==> src/rtl/mem_stream_reader_pkg.sv <==
// Shared constants for the streaming memory reader: FSM state encoding and
// the depth of the read-data FIFO that decouples memory latency from the sink.
package mem_stream_reader_pkg;

    localparam int FIFO_DEPTH = 4;
    localparam int FIFO_CNT_W = $clog2(FIFO_DEPTH + 1);

    localparam int STATE_W = 2;
    localparam logic [STATE_W-1:0] ST_IDLE = 2'd0;
    localparam logic [STATE_W-1:0] ST_RUN  = 2'd1;
    localparam logic [STATE_W-1:0] ST_DONE = 2'd2;

endpackage

==> src/rtl/mem_stream_reader_stream_fifo.sv <==
// Small register FIFO holding read data plus its last flag. The head entry is
// presented combinationally so the stream side sees data in the same cycle
// the entry becomes valid. Pushes on a full FIFO and pops on an empty FIFO
// are ignored.
module stream_fifo
    import mem_stream_reader_pkg::*;
#(
    parameter int WIDTH = 9
) (
    input  logic                  clk,
    input  logic                  rst_n,
    input  logic                  push,
    input  logic [WIDTH-1:0]      push_data,
    input  logic                  pop,
    output logic [WIDTH-1:0]      pop_data,
    output logic                  empty,
    output logic [FIFO_CNT_W-1:0] count
);

    localparam int PTR_W = $clog2(FIFO_DEPTH);

    logic [WIDTH-1:0]      mem_reg [FIFO_DEPTH];
    logic [PTR_W-1:0]      wr_ptr_reg;
    logic [PTR_W-1:0]      rd_ptr_reg;
    logic [FIFO_CNT_W-1:0] count_reg;
    logic                  push_ok;
    logic                  pop_ok;

    assign push_ok  = push && (count_reg != FIFO_CNT_W'(FIFO_DEPTH));
    assign pop_ok   = pop && (count_reg != '0);
    assign pop_data = mem_reg[rd_ptr_reg];
    assign empty    = (count_reg == '0);
    assign count    = count_reg;

    // Storage entries: each slot loads when the write pointer selects it.
    for (genvar gi = 0; gi < FIFO_DEPTH; gi++) begin : g_slot
        always_ff @(posedge clk) begin
            if (push_ok && (wr_ptr_reg == PTR_W'(gi))) begin
                mem_reg[gi] <= push_data;
            end
        end
    end

    // Pointer and occupancy bookkeeping; reset empties the FIFO.
    always_ff @(posedge clk) begin
        if (!rst_n) begin
            wr_ptr_reg <= '0;
            rd_ptr_reg <= '0;
            count_reg  <= '0;
        end else begin
            if (push_ok) begin
                wr_ptr_reg <= wr_ptr_reg + PTR_W'(1);
            end
            if (pop_ok) begin
                rd_ptr_reg <= rd_ptr_reg + PTR_W'(1);
            end
            case ({push_ok, pop_ok})
                2'b10:   count_reg <= count_reg + FIFO_CNT_W'(1);
                2'b01:   count_reg <= count_reg - FIFO_CNT_W'(1);
                default: count_reg <= count_reg;
            endcase
        end
    end

endmodule

==> src/rtl/mem_stream_reader.sv <==
// Reads `length` consecutive words (address wrapping modulo memory size) from a
// one-cycle-latency synchronous memory and streams them out on a valid/ready
// interface. Reads are throttled so that FIFO occupancy plus reads still in
// the memory pipeline never exceeds the FIFO depth, so no read data is lost.
// The throttle uses only registered state, so m_ready never reaches read_en
// combinationally.
module mem_stream_reader
    import mem_stream_reader_pkg::*;
#(
    parameter int DATA_WIDTH = 8,
    parameter int ADDR_WIDTH = 6,
    parameter int LEN_WIDTH  = ADDR_WIDTH + 1
) (
    input  logic                  clk,
    input  logic                  rst_n,
    input  logic                  start,
    input  logic [ADDR_WIDTH-1:0] base_addr,
    input  logic [LEN_WIDTH-1:0]  length,
    output logic                  busy,
    output logic                  done,
    output logic                  read_en,
    output logic [ADDR_WIDTH-1:0] read_address,
    input  logic [DATA_WIDTH-1:0] data_out,
    output logic                  m_valid,
    input  logic                  m_ready,
    output logic [DATA_WIDTH-1:0] m_data,
    output logic                  m_last
);

    logic [STATE_W-1:0]    state_reg;
    logic [ADDR_WIDTH-1:0] addr_reg;
    logic [LEN_WIDTH-1:0]  len_reg;
    logic [LEN_WIDTH-1:0]  issued_reg;
    logic [LEN_WIDTH-1:0]  beat_reg;
    logic                  rd_reg;        // read strobe presented to memory this cycle
    logic                  rd_last_reg;   // that read carries the final word
    logic                  cap_reg;       // memory data valid this cycle, push into FIFO
    logic                  cap_last_reg;

    logic                  fifo_empty;
    logic [FIFO_CNT_W-1:0] fifo_count;
    logic [DATA_WIDTH:0]   fifo_head;
    logic [FIFO_CNT_W-1:0] fill_level;
    logic                  issue_ok;
    logic                  fire;

    // Every word either in the FIFO or still travelling through memory counts.
    assign fill_level = fifo_count + FIFO_CNT_W'(rd_reg) + FIFO_CNT_W'(cap_reg);
    assign issue_ok   = (state_reg == ST_RUN) && (issued_reg < len_reg)
                        && (fill_level < FIFO_CNT_W'(FIFO_DEPTH));
    assign fire       = m_valid && m_ready;

    assign busy         = (state_reg == ST_RUN);
    assign done         = (state_reg == ST_DONE);
    assign read_en      = rd_reg;
    assign read_address = addr_reg;
    assign m_valid      = !fifo_empty;
    assign m_data       = m_valid ? fifo_head[DATA_WIDTH-1:0] : '0;
    assign m_last       = m_valid && fifo_head[DATA_WIDTH];

    // Control FSM, read issue and memory-latency tracking.
    always_ff @(posedge clk) begin
        if (!rst_n) begin
            state_reg    <= ST_IDLE;
            addr_reg     <= '0;
            len_reg      <= '0;
            issued_reg   <= '0;
            beat_reg     <= '0;
            rd_reg       <= 1'b0;
            rd_last_reg  <= 1'b0;
            cap_reg      <= 1'b0;
            cap_last_reg <= 1'b0;
        end else begin
            cap_reg      <= rd_reg;
            cap_last_reg <= rd_last_reg;
            rd_reg       <= 1'b0;
            case (state_reg)
                ST_IDLE: begin
                    if (start) begin
                        if (length != '0) begin
                            state_reg   <= ST_RUN;
                            len_reg     <= length;
                            addr_reg    <= base_addr;
                            rd_reg      <= 1'b1;
                            rd_last_reg <= (length == LEN_WIDTH'(1));
                            issued_reg  <= LEN_WIDTH'(1);
                            beat_reg    <= '0;
                        end else begin
                            state_reg <= ST_DONE;
                        end
                    end
                end
                ST_RUN: begin
                    if (issue_ok) begin
                        rd_reg      <= 1'b1;
                        addr_reg    <= addr_reg + ADDR_WIDTH'(1);
                        rd_last_reg <= (issued_reg == len_reg - LEN_WIDTH'(1));
                        issued_reg  <= issued_reg + LEN_WIDTH'(1);
                    end
                    if (fire) begin
                        beat_reg <= beat_reg + LEN_WIDTH'(1);
                        if (beat_reg == len_reg - LEN_WIDTH'(1)) begin
                            state_reg <= ST_DONE;
                        end
                    end
                end
                ST_DONE: begin
                    state_reg <= ST_IDLE;
                end
                default: begin
                    state_reg <= ST_IDLE;
                end
            endcase
        end
    end

    stream_fifo #(
        .WIDTH(DATA_WIDTH + 1)
    ) u_fifo (
        .clk      (clk),
        .rst_n    (rst_n),
        .push     (cap_reg),
        .push_data({cap_last_reg, data_out}),
        .pop      (fire),
        .pop_data (fifo_head),
        .empty    (fifo_empty),
        .count    (fifo_count)
    );

endmodule

==> config.mk <==
export PLATFORM = asap7
export DESIGN_NAME = mem_stream_reader
export DESIGN_NICKNAME = d
export VERILOG_FILES = /design/src/rtl/mem_stream_reader_pkg.sv /design/src/rtl/mem_stream_reader_stream_fifo.sv /design/src/rtl/mem_stream_reader.sv
export SDC_FILE = /design/constraint.sdc
export NUM_CORES = 1
export LEC_CHECK = 0
export ABC_CLOCK_PERIOD_IN_PS = 447
export BUFFER_PORTS_ARGS = -buffer_cell BUFx2_ASAP7_75t_R
export CAP_MARGIN = 20
export CORE_ASPECT_RATIO = 1.1
export CORE_MARGIN = 2
export CORE_UTILIZATION = 30
export CORNER = TC
export DETAILED_ROUTE_END_ITERATION = 8
export PLACE_DENSITY = 0.44
export SETUP_SLACK_MARGIN = 50.0
export SYNTH_ARGS = -nofsm -noshare
export SYNTH_HDL_FRONTEND = slang
export SYNTH_SLANG_ARGS = --single-unit
==> constraint.sdc <==
# times in ps, capacitances in fF
create_clock -name clk -period 447 [get_ports clk]
set_input_delay 44.7 -clock clk [delete_from_list [all_inputs] [get_ports clk]]
set_output_delay 44.7 -clock clk [all_outputs]
set_load 5 [all_outputs]
==> impl_metrics.sql, run 1 <==
INSERT INTO impl_metrics (metric_group, metric, value, unit) VALUES
('place', 'pre_cts_ws', '109', 'ps'),
('floorplan', 'initial_utilization', '31.1', '%'),
('timing', 'layout_setup_ws', '94.5', 'ps'),
('layout', 'proportion_of_layout_cells_with_a_drive_suffix_above_1', '36.9', '%'),
('floorplan', 'floorplan.die.height', '18.7', 'microns'),
('route', 'wl_m3', '555', 'microns'),
('worst_setup_path', 'critical_path.cell_chain', 'INVx1 > OA211x2 > OA21x2 > BUFx2', ''),
('yosys', 'yosysWarningCount', '1', ''),
('worst_setup_path', 'cpLargestDelayFamily', 'flip-flops', ''),
('layout', 'finish.utilization', '34.7', '%'),
('timing', 'grt_setup_unrepaired', 'no', ''),
('worst_setup_path', 'crit_buf_inv', '2', ''),
('worst_setup_path', 'depth_of_the_critical_timing_path_with_buffers_and_inverters_included', '4', ''),
('timing', 'clock-skew-final', '3.58', 'ps'),
('worst_setup_path', 'critPathArrivalTime', '308', 'ps'),
('power', 'vdd.ir_drop.worst', '0.00264', 'V'),
('clock_network', 'clock_sink_count', '78', ''),
('yosys', 'syn_area', '59.1', 'sq um'),
('clock_network', 'cts.path.max_buffers', '2', ''),
('yosys', 'yosys_most_used_dff', 'DFFHQNx1_ASAP7_75t_R', ''),
('grt', 'globalRouteOverflowTotal', '0', ''),
('floorplan', 'placement_row_count', '53', ''),
('timing', 'worstMarginPinSlew', '173', 'ps'),
('timing', 'holdWs', '5.34', 'ps'),
('timing', 'max_freq', '2840', 'MHz'),
('yosys', 'synthesis.area_per_instance', '0.126', 'sq um'),
('timing', 'finalSetupViolCount', '0', ''),
('timing', 'timing.final.hold_violations', '0', ''),
('worst_setup_path', 'worst_path_largest_cell_delay', '87', 'ps'),
('route', 'm4_length', '72', 'microns'),
('route', 'count_of_vias_placed_by_the_detailed_router', '3900', ''),
('clock_network', 'post_cts_resize_count', '0', ''),
('yosys', 'synth_top_area_share', '38.5', '%'),
('layout', 'insertedDiodeCount', '0', ''),
('worst_setup_path', 'timing.critical_path.from_type', 'flip-flop', ''),
('hold_path', 'worstHoldPathType', 'input port to flip-flop', ''),
('clock_network', 'clock_tree.htree_level_count', '3', ''),
('grt', 'grt_pass1_wl', '1850', 'microns'),
('clock_network', 'clkTransAtPathRegs', '25', 'ps'),
('route', 'dr.max_layer_used', 'M5', ''),
('yosys', 'postSynthNetCount', '495', ''),
('place', 'port_buffers', '43', ''),
('clock_network', 'clock_latency', '64', 'ps'),
('power', 'total_leakage_power', '59.3', 'nW'),
('run', 'drv.max_cap_violation_count', '0', ''),
('grt', 'grt_pass1_vias', '3729', ''),
('yosys', 'synth_area_leader_cell', 'DFFHQNx1_ASAP7_75t_R', ''),
('worst_setup_path', 'kind_of_end_point_of_the_critical_path', 'output pin', ''),
('worst_setup_path', 'path_max_fanout', '10', ''),
('floorplan', 'i_o_pin_count', '44', ''),
('layout', 'largest_register_ff_count', '36', ''),
('worst_setup_path', 'cp_slowest_cell', 'DFFHQNx1_ASAP7_75t_R', ''),
('floorplan', 'fp.coreArea', '190', 'sq um'),
('yosys', 'synth.lib_cells_used.distinct', '35', ''),
('place', 'gp_congestion', '0.524', ''),
('layout', 'area_growth_syn_to_fin', '11.7', '%'),
('place', 'detailedPlacementHpwl', '863', 'microns'),
('floorplan', 'die-area', '325', 'sq um'),
('worst_setup_path', 'r2r.worst_path.cells', '8', ''),
('route', 'wl_per_cell', '1.92', 'microns'),
('route', 'routed_wirelength', '1190', 'microns'),
('route', 'ant_nets', '0', ''),
('hold_path', 'min_delay_path_depth', '2', ''),
('layout', 'number_of_nets_in_the_final_layout', '532', ''),
('worst_setup_path', 'data_required_time_of_the_worst_path', '402', 'ps'),
('run_status', 'outcome', 'completed', ''),
('grt', 'grt_start_max_net_pins', '37', ''),
('route', 'drt_pre_antenna_iters', '3', ''),
('route', 'drt-m2-wl', '528', 'microns'),
('layout', 'num-fill-cells', '938', ''),
('timing', 'slew_headroom', '46.0', '%');
[cells in the final DEF, fill, tap and decap left out, drive strengths merged, types with 22 or more instances in the layout]
cell type / n
AND2: 27
INV: 58
AND3: 22
NAND2: 38
OA21: 22
AO21: 50
NOR2: 30
OA211: 38
DFFHQN: 78
BUF: 66
[routing by layer]
| layer | global-route usage (%) | vias up |
|---|---|---|
| M2 | 9.70 | 2108 |
| M4 | 1.72 | 26 |
| M7 | 0 | - |
| M6 | 0 | 0 |
| M5 | 1.62 | 0 |
| M3 | 8.85 | 117 |
| M1 | - | 1649 |
[worst register-to-register path, stage by stage, from the launching register on]
cell and delay [ps]:
DFFHQNx1_ASAP7_75t_R 84, MAJx2_ASAP7_75t_R 39, NOR2x1_ASAP7_75t_R 13, XNOR2x1_ASAP7_75t_R 27, OR3x1_ASAP7_75t_R 31, AO21x2_ASAP7_75t_R 31, AND2x4_ASAP7_75t_R 32, INVx1_ASAP7_75t_R 33
AO32x1_ASAP7_75t_R 30
[repair_timing]
action | CTS | global route
setup endpoints to repair | 0 | 0
setup buffers | 0 | 0
hold buffers | 3 | 4
hold endpoints to repair | 5 | 6
[per-stage QoR]
step | power, mW | instance area [sq um] | instances
4_1_cts | 0.738 | 65.8 | 614
6_report | 0.730 | 66.0 | 618
3_3_place_gp | 0.570 | 63.2 | 595
5_1_grt | 0.758 | 66.0 | 618
3_5_place_dp | 0.571 | 63.2 | 595
2_1_floorplan | 0.535 | 59.1 | 470
[report_power, final]
group          total (mW)  switching, mW  internal (mW)
clock network       0.172         0.0768         0.0948
logic               0.255          0.121          0.134
registers           0.304         0.0377          0.266
[logic make-up after synthesis]
family                     count (synthesis)  synth area share, %
and+or+nand+nor                          152                 23.2
adders and majority gates                  2                0.444
buffers and inverters                     82                 8.09
AOI/OAI and AO/OA                        133                 23.5
xor gates and xnor gates                  23                 6.31
DFF                                       78                 38.5
[area by class of cell]
| type | instances | area (sq um) | area share, % |
|---|---|---|---|
| Multi-Input combinational cell | 310 | 31.6 | 47.8 |
| Inverter | 55 | 2.42 | 3.66 |
| Clock buffer | 13 | 2.07 | 3.13 |
| Timing Repair Buffer | 53 | 3.91 | 5.92 |
| Sequential cell | 78 | 22.7 | 34.4 |
| Tap cell | 106 | 3.09 | 4.68 |
| Clock inverter | 3 | 0.219 | 0.331 |
[worst paths after layout]
kind                         from              endpoint  slack (ps)
hold / removal        data_out[7]  u_fifo.mem_reg[2][7]           5
setup / recovery        flip-flop                m_last          94
setup reg to reg  u_fifo.count[0]       read_address[4]         116
hold reg to reg     issued_reg[6]         issued_reg[6]          60
(Power assumes the default switching activity.)
==> run 2: changes to the inputs <==
--- a/config.mk
+++ b/config.mk
@@ -5,7 +5,8 @@
 export SDC_FILE = /design/constraint.sdc
 export NUM_CORES = 1
 export LEC_CHECK = 0
-export ABC_CLOCK_PERIOD_IN_PS = 447
+export ABC_AREA = 1
+export ABC_CLOCK_PERIOD_IN_PS = 282
 export BUFFER_PORTS_ARGS = -buffer_cell BUFx2_ASAP7_75t_R
 export CAP_MARGIN = 20
 export CORE_ASPECT_RATIO = 1.1
@@ -13,7 +14,7 @@
 export CORE_UTILIZATION = 30
 export CORNER = TC
 export DETAILED_ROUTE_END_ITERATION = 8
-export PLACE_DENSITY = 0.44
+export PLACE_DENSITY = 0.46
 export SETUP_SLACK_MARGIN = 50.0
 export SYNTH_ARGS = -nofsm -noshare
 export SYNTH_HDL_FRONTEND = slang
==> constraint.sdc (replaced) <==
# times in ps, capacitances in fF
create_clock -name clk -period 282 [get_ports clk]
set_input_delay 28.2 -clock clk [delete_from_list [all_inputs] [get_ports clk]]
set_output_delay 28.2 -clock clk [all_outputs]
set_load 5 [all_outputs]
==> impl_metrics.sql, run 2 <==
INSERT INTO impl_metrics (metric_group, metric, value, unit) VALUES
('layout', 'num-fill-cells', '1072', ''),
('layout', 'post-route-cell-area', '86.0', 'sq um'),
('worst_setup_path', 'data_required_time_of_the_worst_path', '254', 'ps'),
('yosys', 'synth-simple-area-share', '22.8', '%'),
('grt', 'globalRouteOverflowTotal', '0', ''),
('layout', 'largest_register_ff_count', '36', ''),
('place', 'gp_congestion', '0.550', ''),
('timing', 'fin_crit', '287', 'ps'),
('power', 'total_leakage_power', '80.9', 'nW'),
('timing', 'holdWs', '3.53', 'ps'),
('yosys', 'asyncSetResetFlopFracSynth', '0', '%'),
('timing', 'timing.final.hold_violations', '0', ''),
('clock_network', 'clock_sink_count', '78', ''),
('yosys', 'synth.yosys.seq_area_share', '35.0', '%'),
('layout', 'layout_commonest_cell', 'DFFHQNx1_ASAP7_75t_R', ''),
('floorplan', 'fp.dieW', '18.0', 'microns'),
('yosys', 'yosysWarningCount', '1', ''),
('clock_network', 'cts.path.max_buffers', '2', ''),
('run', 'drv.max_cap_violation_count', '0', ''),
('worst_setup_path', 'classification_of_the_worst_setup_path', 'flip-flop to output pin', ''),
('timing', 'slew_headroom', '76.0', '%'),
('timing', 'timing_max_transition_violations_final', '0', ''),
('grt', 'grt_start_max_net_pins', '19', ''),
('worst_setup_path', 'critPathArrivalTime', '259', 'ps'),
('layout', 'area_growth_syn_to_fin', '32.5', '%'),
('layout', 'proportion_of_layout_cells_with_a_drive_suffix_above_1', '45.6', '%'),
('clock_network', 'tritoncts', 'built', ''),
('place', 'port_buffers', '43', ''),
('timing', 'worstMarginPinSlew', '76.8', 'ps'),
('grt', 'gr-usage-all-layers', '5.30', '%'),
('place', 'detailedPlacementHpwl', '1040', 'microns'),
('hold_path', 'worstHoldPathType', 'input port to flip-flop', ''),
('yosys', 'synth_top_area_share', '35.0', '%'),
('timing', 'min_period_over_period', '102', '%'),
('worst_setup_path', 'path_max_fanout', '8', ''),
('yosys', 'synth_cells', '524', ''),
('floorplan', 'die-area', '350', 'sq um'),
('worst_setup_path', 'cp_slowest_cell', 'DFFHQNx1_ASAP7_75t_R', ''),
('clock_network', 'clock_latency', '66', 'ps'),
('layout', 'insertedDiodeCount', '0', ''),
('route', 'post-route-drc-count', '0', ''),
('timing', 'max_freq', '3490', 'MHz'),
('yosys', 'post_synth_xor_area_fraction', '4.20', '%'),
('yosys', 'syn_area', '64.9', 'sq um'),
('timing', 'grt_setup_unrepaired', 'yes', ''),
('yosys', 'yosys_most_used_dff', 'DFFHQNx1_ASAP7_75t_R', ''),
('yosys', 'synthesis.area_per_instance', '0.124', 'sq um'),
('worst_setup_path', 'timing.critical_path.from_type', 'flip-flop', ''),
('floorplan', 'initial_utilization', '30.8', '%'),
('run_status', 'outcome', 'finished, violations left', ''),
('layout', 'finish.utilization', '40.8', '%'),
('yosys', 'postSynthNetCount', '549', ''),
('yosys', 'yosys_register_bits', '78', ''),
('yosys', 'synth_comb_area_leader', 'compound AO/OA/AOI/OAI gates', ''),
('yosys', 'synth_common_cells', 'DFFHQNx1_ASAP7_75t_R, AO21x1_ASAP7_75t_R, NAND2x1_ASAP7_75t_R', ''),
('worst_setup_path', 'critical_path.cell_chain', 'BUFx3 > INVx4 > AO21x1 > AO21x1 > AOI21x1 > BUFx3', ''),
('yosys', 'synth-compound-area-share', '30.3', '%'),
('clock_network', 'clock_tree.htree_level_count', '3', ''),
('floorplan', 'fp.coreArea', '211', 'sq um'),
('route', 'drt_pre_antenna_iters', '3', ''),
('route', 'initialDrtViolationCount', '52', ''),
('yosys', 'synth.area.top_cells', 'DFFHQNx1_ASAP7_75t_R, AO21x1_ASAP7_75t_R, NAND2x1_ASAP7_75t_R, OA21x2_ASAP7_75t_R, AOI21x1_ASAP7_75t_R', ''),
('floorplan', 'i_o_pin_count', '44', ''),
('power', 'vdd.ir_drop.worst', '0.00431', 'V'),
('grt', 'grt_pass1_wl', '2400', 'microns'),
('yosys', 'most_frequent_cell_after_synthesis', 'DFFHQNx1_ASAP7_75t_R', ''),
('clock_network', 'clkTransAtPathRegs', '30', 'ps'),
('worst_setup_path', 'kind_of_end_point_of_the_critical_path', 'output pin', ''),
('grt', 'grt_pass1_vias', '4725', ''),
('timing', 'finalSetupViolCount', '8', ''),
('power', 'power_per_cell_area', '17600', 'nW/um^2'),
('route', 'count_of_vias_placed_by_the_detailed_router', '4803', ''),
('yosys', 'synth.lib_cells_used.distinct', '32', ''),
('timing', 'clock-skew-final', '4.80', 'ps'),
('place', 'placedInstanceArea', '72.7', 'sq um'),
('route', 'ant_nets', '0', ''),
('clock_network', 'cts_buffers', '9', ''),
('floorplan', 'floorplan.die.height', '19.4', 'microns'),
('route', 'routed_wirelength', '1530', 'microns'),
('layout', 'number_of_nets_in_the_final_layout', '696', ''),
('worst_setup_path', 'worst_path_largest_cell_delay', '62', 'ps'),
('power', 'fin_total_pwr', '1.52', 'mW'),
('layout', 'most_frequent_cells_in_the_layout', 'DFFHQNx1_ASAP7_75t_R, BUFx2_ASAP7_75t_R, AO21x1_ASAP7_75t_R, BUFx3_ASAP7_75t_R, OA21x2_ASAP7_75t_R', ''),
('run_status', 'failed_checks', 'setup timing', ''),
('yosys', 'synth_fa_ha_area_share', '0', '%'),
('timing', 'layout_setup_ws', '-4.93', 'ps'),
('route', 'wl_per_cell', '1.94', 'microns'),
('route', 'vias_per_cell', '6.10', ''),
('clock_network', 'cts.root.buffer_cell', 'BUFx4_ASAP7_75t_R', ''),
('yosys', 'synth_area_leader_cell', 'DFFHQNx1_ASAP7_75t_R', ''),
('floorplan', 'placement_row_count', '56', '');
run 2: changes by cell type in the layout (fill, tap and decap cells not counted), moves of 17 or more:
cell                 change
OA211x2_ASAP7_75t_R     -38
AOI21x1_ASAP7_75t_R     +35
AND2x2_ASAP7_75t_R      -17
OAI21x1_ASAP7_75t_R     +20
AO21x1_ASAP7_75t_R      +17
BUFx2_ASAP7_75t_R       +18
OA21x2_ASAP7_75t_R      +25
BUFx3_ASAP7_75t_R       +58
BUFx6f_ASAP7_75t_R      +26
NAND2x2_ASAP7_75t_R     +19
run 2: cell families (layout without fill, tap and decap cells):
| kind of cell | after synthesis | count (layout) |
|---|---|---|
| buffers and inverters | 84 | 234 |
| XOR/XNOR | 17 | 17 |
| AND/OR/NAND/NOR | 156 | 158 |
| AO/OA/AOI/OAI | 189 | 189 |
| flip-flops | 78 | 78 |
run 2: through the flow:
| step | std cells | setup TNS [ps] | worst slack (ps) |
|---|---|---|---|
| 2_1_floorplan | 524 | 0 | 5.52 |
| 3_3_place_gp | 686 | 0 | 7.46 |
| 3_5_place_dp | 686 | 0 | 6.96 |
| 4_1_cts | 773 | -34.3 | -6.97 |
| 5_1_grt | 788 | -201 | -16.6 |
| 6_report | 788 | -15.3 | -4.93 |
run 2: what timing repair did:
| action | 4_1_cts | 5_1_grt |
|---|---|---|
| cloned | 10 | 0 |
| setup buffers | 30 | 9 |
| endpoints found under the hold margin | 45 | 17 |
| resized for setup | 73 | 18 |
| pin swaps | 48 | 26 |
| setup endpoints to repair | 83 | 88 |
| hold buffers | 31 | 6 |
run 2: critical path: cells and delay by family, from the launching register on:
kind | cells | cell delay, ps
buffers and inverters | 3 | 68
flip-flops | 1 | 62
AO/OA/AOI/OAI | 3 | 62
run 2: cell type report:
type / instances / area [sq um] / share of cell area, %
clock buffer: 10 / 1.36 / 1.58
inverter: 59 / 2.96 / 3.44
clock inverter: 6 / 1.55 / 1.80
tap: 112 / 3.27 / 3.80
multi-input combinational: 364 / 39.4 / 45.7
timing repair buffer: 158 / 14.7 / 17.1
sequential: 78 / 22.8 / 26.5
timing repair inverter: 1 / 0.0729 / 0.0847
run 2: path summary, 6_finish.rpt:
check | start | slack [ps] | endpoint | cells after the start
max | flip-flop | -5 | m_last | 6
min | data_out[7] | 4 | u_fifo.mem_reg[1][7] | 3
max reg2reg | u_fifo.count[0] | 3 | u_fifo.mem_reg[3][7] | 8
min reg2reg | u_fifo.mem_reg[1][8] | 51 | u_fifo.mem_reg[1][8] | 1
run 2: power by group:
part	total [mW]	internal [mW]	switching, mW
combinational	0.763	0.376	0.388
sequential	0.500	0.442	0.0580
clock	0.254	0.109	0.145
total	1.52	0.927	0.590
run 2: metal layers:
metal	GRT usage [%]	routed length [microns]	vias up
M1	-	-	2026
M6	0	0	0
M5	0.889	15	0
M2	11.8	645	2607
M3	10.9	762	153
M4	2.11	104	17
M7	0	0	-
==> run 3: changes to the inputs <==
--- a/config.mk
+++ b/config.mk
@@ -14,7 +14,7 @@
 export CORE_UTILIZATION = 30
 export CORNER = TC
 export DETAILED_ROUTE_END_ITERATION = 8
-export PLACE_DENSITY = 0.46
+export PLACE_DENSITY = 0.56
 export SETUP_SLACK_MARGIN = 50.0
 export SYNTH_ARGS = -nofsm -noshare
 export SYNTH_HDL_FRONTEND = slang
==> impl_metrics.sql, run 3 (synthesis gave the netlist of run 2 again) <==
INSERT INTO impl_metrics (metric_group, metric, value, unit) VALUES
('route', 'count_of_vias_placed_by_the_detailed_router', '4833', ''),
('worst_setup_path', 'critical_path.cell_chain', 'BUFx3 > INVx2 > AO21x1 > AO21x1 > AOI21x1 > BUFx3', ''),
('power', 'cellInternalPower', '965', 'uW'),
('layout', 'area.sequential', '22.8', 'sq um'),
('hold_path', 'timing.hold.worst.start', 'data_out[1]', ''),
('floorplan', 'i_o_pin_count', '44', ''),
('route', 'routed_wirelength', '1480', 'microns'),
('timing', 'fin_crit', '286', 'ps'),
('route', 'm4_length', '97', 'microns'),
('timing', 'layout_setup_ws', '-3.64', 'ps'),
('layout', 'finish.utilization', '40.3', '%'),
('place', 'placedInstanceArea', '72.5', 'sq um'),
('layout', 'area_growth_syn_to_fin', '30.8', '%'),
('layout', 'multi_input_area', '39.5', 'sq um'),
('grt', 'grt_start_max_net_pins', '19', ''),
('layout', 'layout_commonest_cell', 'DFFHQNx1_ASAP7_75t_R', ''),
('timing', 'clock-skew-final', '4.81', 'ps'),
('clock_network', 'cts_buffers', '9', ''),
('clock_network', 'clock_latency', '66', 'ps'),
('layout', 'insertedDiodeCount', '0', ''),
('route', 'ant_nets', '0', ''),
('layout', 'proportion_of_layout_cells_with_a_drive_suffix_above_1', '45.5', '%'),
('clock_network', 'tritoncts', 'built', ''),
('timing', 'max_freq', '3500', 'MHz'),
('hold_path', 'worstHoldPathType', 'input port to flip-flop', ''),
('worst_setup_path', 'r2r_slack', '2', 'ps'),
('place', 'port_buffers', '43', ''),
('timing', 'grt_setup_unrepaired', 'yes', ''),
('layout', 'largest_register_ff_count', '36', ''),
('route', 'wl_per_cell', '1.92', 'microns'),
('floorplan', 'die-area', '350', 'sq um'),
('run', 'drv.max_cap_violation_count', '0', ''),
('floorplan', 'fp.dieW', '18.0', 'microns'),
('worst_setup_path', 'timing.critical_path.from_type', 'flip-flop', ''),
('floorplan', 'initial_utilization', '30.8', '%'),
('worst_setup_path', 'data_required_time_of_the_worst_path', '254', 'ps'),
('place', 'gp_congestion', '0.570', ''),
('power', 'pwr-share-comb', '49.0', '%'),
('power', 'vdd.ir_drop.worst', '0.00504', 'V'),
('place', 'detailedPlacementHpwl', '1010', 'microns'),
('route', 'dr.max_layer_used', 'M5', ''),
('route', 'post-route-drc-count', '0', ''),
('clock_network', 'clock_sink_count', '78', ''),
('layout', 'post-route-cell-area', '84.9', 'sq um'),
('worst_setup_path', 'worst_r2r_startpoint', 'u_fifo.count[1]', ''),
('power', 'power_switching', '576', 'uW'),
('power', 'total_leakage_power', '80.6', 'nW'),
('power', 'seq_power_share', '32.7', '%'),
('worst_setup_path', 'path_max_fanout', '4', ''),
('clock_network', 'cts.root.buffer_cell', 'BUFx4_ASAP7_75t_R', ''),
('worst_setup_path', 'kind_of_end_point_of_the_critical_path', 'output pin', ''),
('floorplan', 'fp.coreArea', '211', 'sq um'),
('worst_setup_path', 'reg2reg_to', 'u_fifo.mem_reg[3][4]', ''),
('layout', 'number_of_nets_in_the_final_layout', '681', ''),
('timing', 'min_period_over_period', '101', '%'),
('worst_setup_path', 'worst_path_largest_cell_delay', '61', 'ps'),
('hold_path', 'min_delay_path_depth', '3', ''),
('layout', 'num-fill-cells', '1025', ''),
('worst_setup_path', 'r2r.worst_path.cells', '8', ''),
('hold_path', 'holdPathEnd', 'u_fifo.mem_reg[0][1]', ''),
('floorplan', 'placement_row_count', '56', ''),
('grt', 'globalRouteOverflowTotal', '0', ''),
('clock_network', 'clkTransAtPathRegs', '31', 'ps'),
('grt', 'grt_pass1_vias', '4509', ''),
('route', 'wl_m3', '740', 'microns'),
('clock_network', 'clock_tree.htree_level_count', '3', ''),
('timing', 'worstMarginPinSlew', '166', 'ps'),
('worst_setup_path', 'classification_of_the_worst_setup_path', 'flip-flop to output pin', ''),
('power', 'power_per_cell_area', '18200', 'nW/um^2'),
('timing', 'timing.final.hold_violations', '0', ''),
('floorplan', 'floorplan.die.height', '19.4', 'microns'),
('route', 'drt_pre_antenna_iters', '3', ''),
('run_status', 'failed_checks', 'setup timing', ''),
('worst_setup_path', 'cp_slowest_cell', 'DFFHQNx1_ASAP7_75t_R', ''),
('power', 'swShare', '37.4', '%'),
('timing', 'timing_max_transition_violations_final', '0', ''),
('power', 'power_frac_clock', '18.3', '%'),
('layout', 'most_frequent_cells_in_the_layout', 'DFFHQNx1_ASAP7_75t_R, AO21x1_ASAP7_75t_R, BUFx2_ASAP7_75t_R, BUFx3_ASAP7_75t_R, OA21x2_ASAP7_75t_R', ''),
('grt', 'gr-usage-all-layers', '4.90', '%'),
('timing', 'slew_headroom', '48.2', '%'),
('route', 'drt-m2-wl', '615', 'microns'),
('clock_network', 'cts.path.max_buffers', '2', ''),
('run_status', 'outcome', 'finished, violations left', ''),
('grt', 'grt_pass1_wl', '2250', 'microns'),
('route', 'vias_per_cell', '6.25', ''),
('timing', 'finalSetupViolCount', '7', ''),
('worst_setup_path', 'critPathArrivalTime', '257', 'ps'),
('route', 'initialDrtViolationCount', '81', '');
[run 3: cell count changes in the layout (fill, tap and decap cells not counted), moves of 3 or more]
cell / previous run / this run
BUFx2_ASAP7_75t_R: 69 / 60
BUFx3_ASAP7_75t_R: 61 / 56
CKINVDCx6p67_ASAP7_75t_R: 3 / 0
INVx2_ASAP7_75t_R: 9 / 13
NOR2x1_ASAP7_75t_R: 36 / 31
NOR2x2_ASAP7_75t_R: 13 / 16
[run 3: timing repair]
action,CTS,global route
hold buffers,21,6
setup endpoints to repair,82,82
resized for setup,73,26
pin swaps,36,21
gates cloned,4,5
endpoints found under the hold margin,39,6
setup buffers,29,9
[run 3: layer usage]
layer | track usage [%] | vias to the layer above
M1 | - | 1995
M2 | 10.9 | 2640
M3 | 10.0 | 176
M4 | 1.76 | 22
M5 | 1.10 | 0
M6 | 0 | 0
M7 | 0 | -
[run 3: per-stage QoR]
step                      power, mW  setup slack, ps  cells  hold WS (ps)  TNS, ps
after CTS                      1.52            -6.40    753        0.0331    -36.5
after floorplan                1.00             5.52    524          35.7        0
after detailed placement       1.11             9.62    683          51.0        0
after global routing           1.59            -16.1    773         0.184     -156
after global placement         1.11             12.3    683          50.6        0
final                          1.54            -3.64    773         0.903    -16.9
[run 3: cell type report]
class | count | area share [%]
Clock buffer | 13 | 2.44
Clock inverter | 3 | 0.618
Inverter | 59 | 3.50
Multi-Input combinational cell | 362 | 46.5
Sequential cell | 78 | 26.8
Tap cell | 112 | 3.85
Timing Repair Buffer | 144 | 16.1
Timing Repair inverter | 2 | 0.155
[run 3: worst max-delay path by stage]
stage            startpoint              end  slack [ps]  cells after the start
5_1_grt           flip-flop        m_data[1]         -16                      6
6_report          flip-flop        m_data[1]          -4                      6
3_5_place_dp     len_reg[0]     state_reg[1]          10                      9
4_1_cts           flip-flop        m_data[1]          -6                      6
2_1_floorplan  state_reg[0]  read_address[0]           6                     10
3_3_place_gp     len_reg[0]     state_reg[1]          12                      9
[run 3: power groups by stage]
stage               combinational, mW  clock (mW)  sequential, mW
global route                    0.789       0.294           0.509
floorplan                       0.494           0           0.505
detailed placement              0.603           0           0.509
finish                          0.755       0.282           0.505
global placement                0.601           0           0.509
CTS                             0.735       0.284           0.501
[run 3: critical path, delay by kind of cell, from the launching register on]
kind,cells,cell delay (ps)
buffers and inverters,3,70
AO/OA/AOI/OAI,3,60
flip-flops,1,61
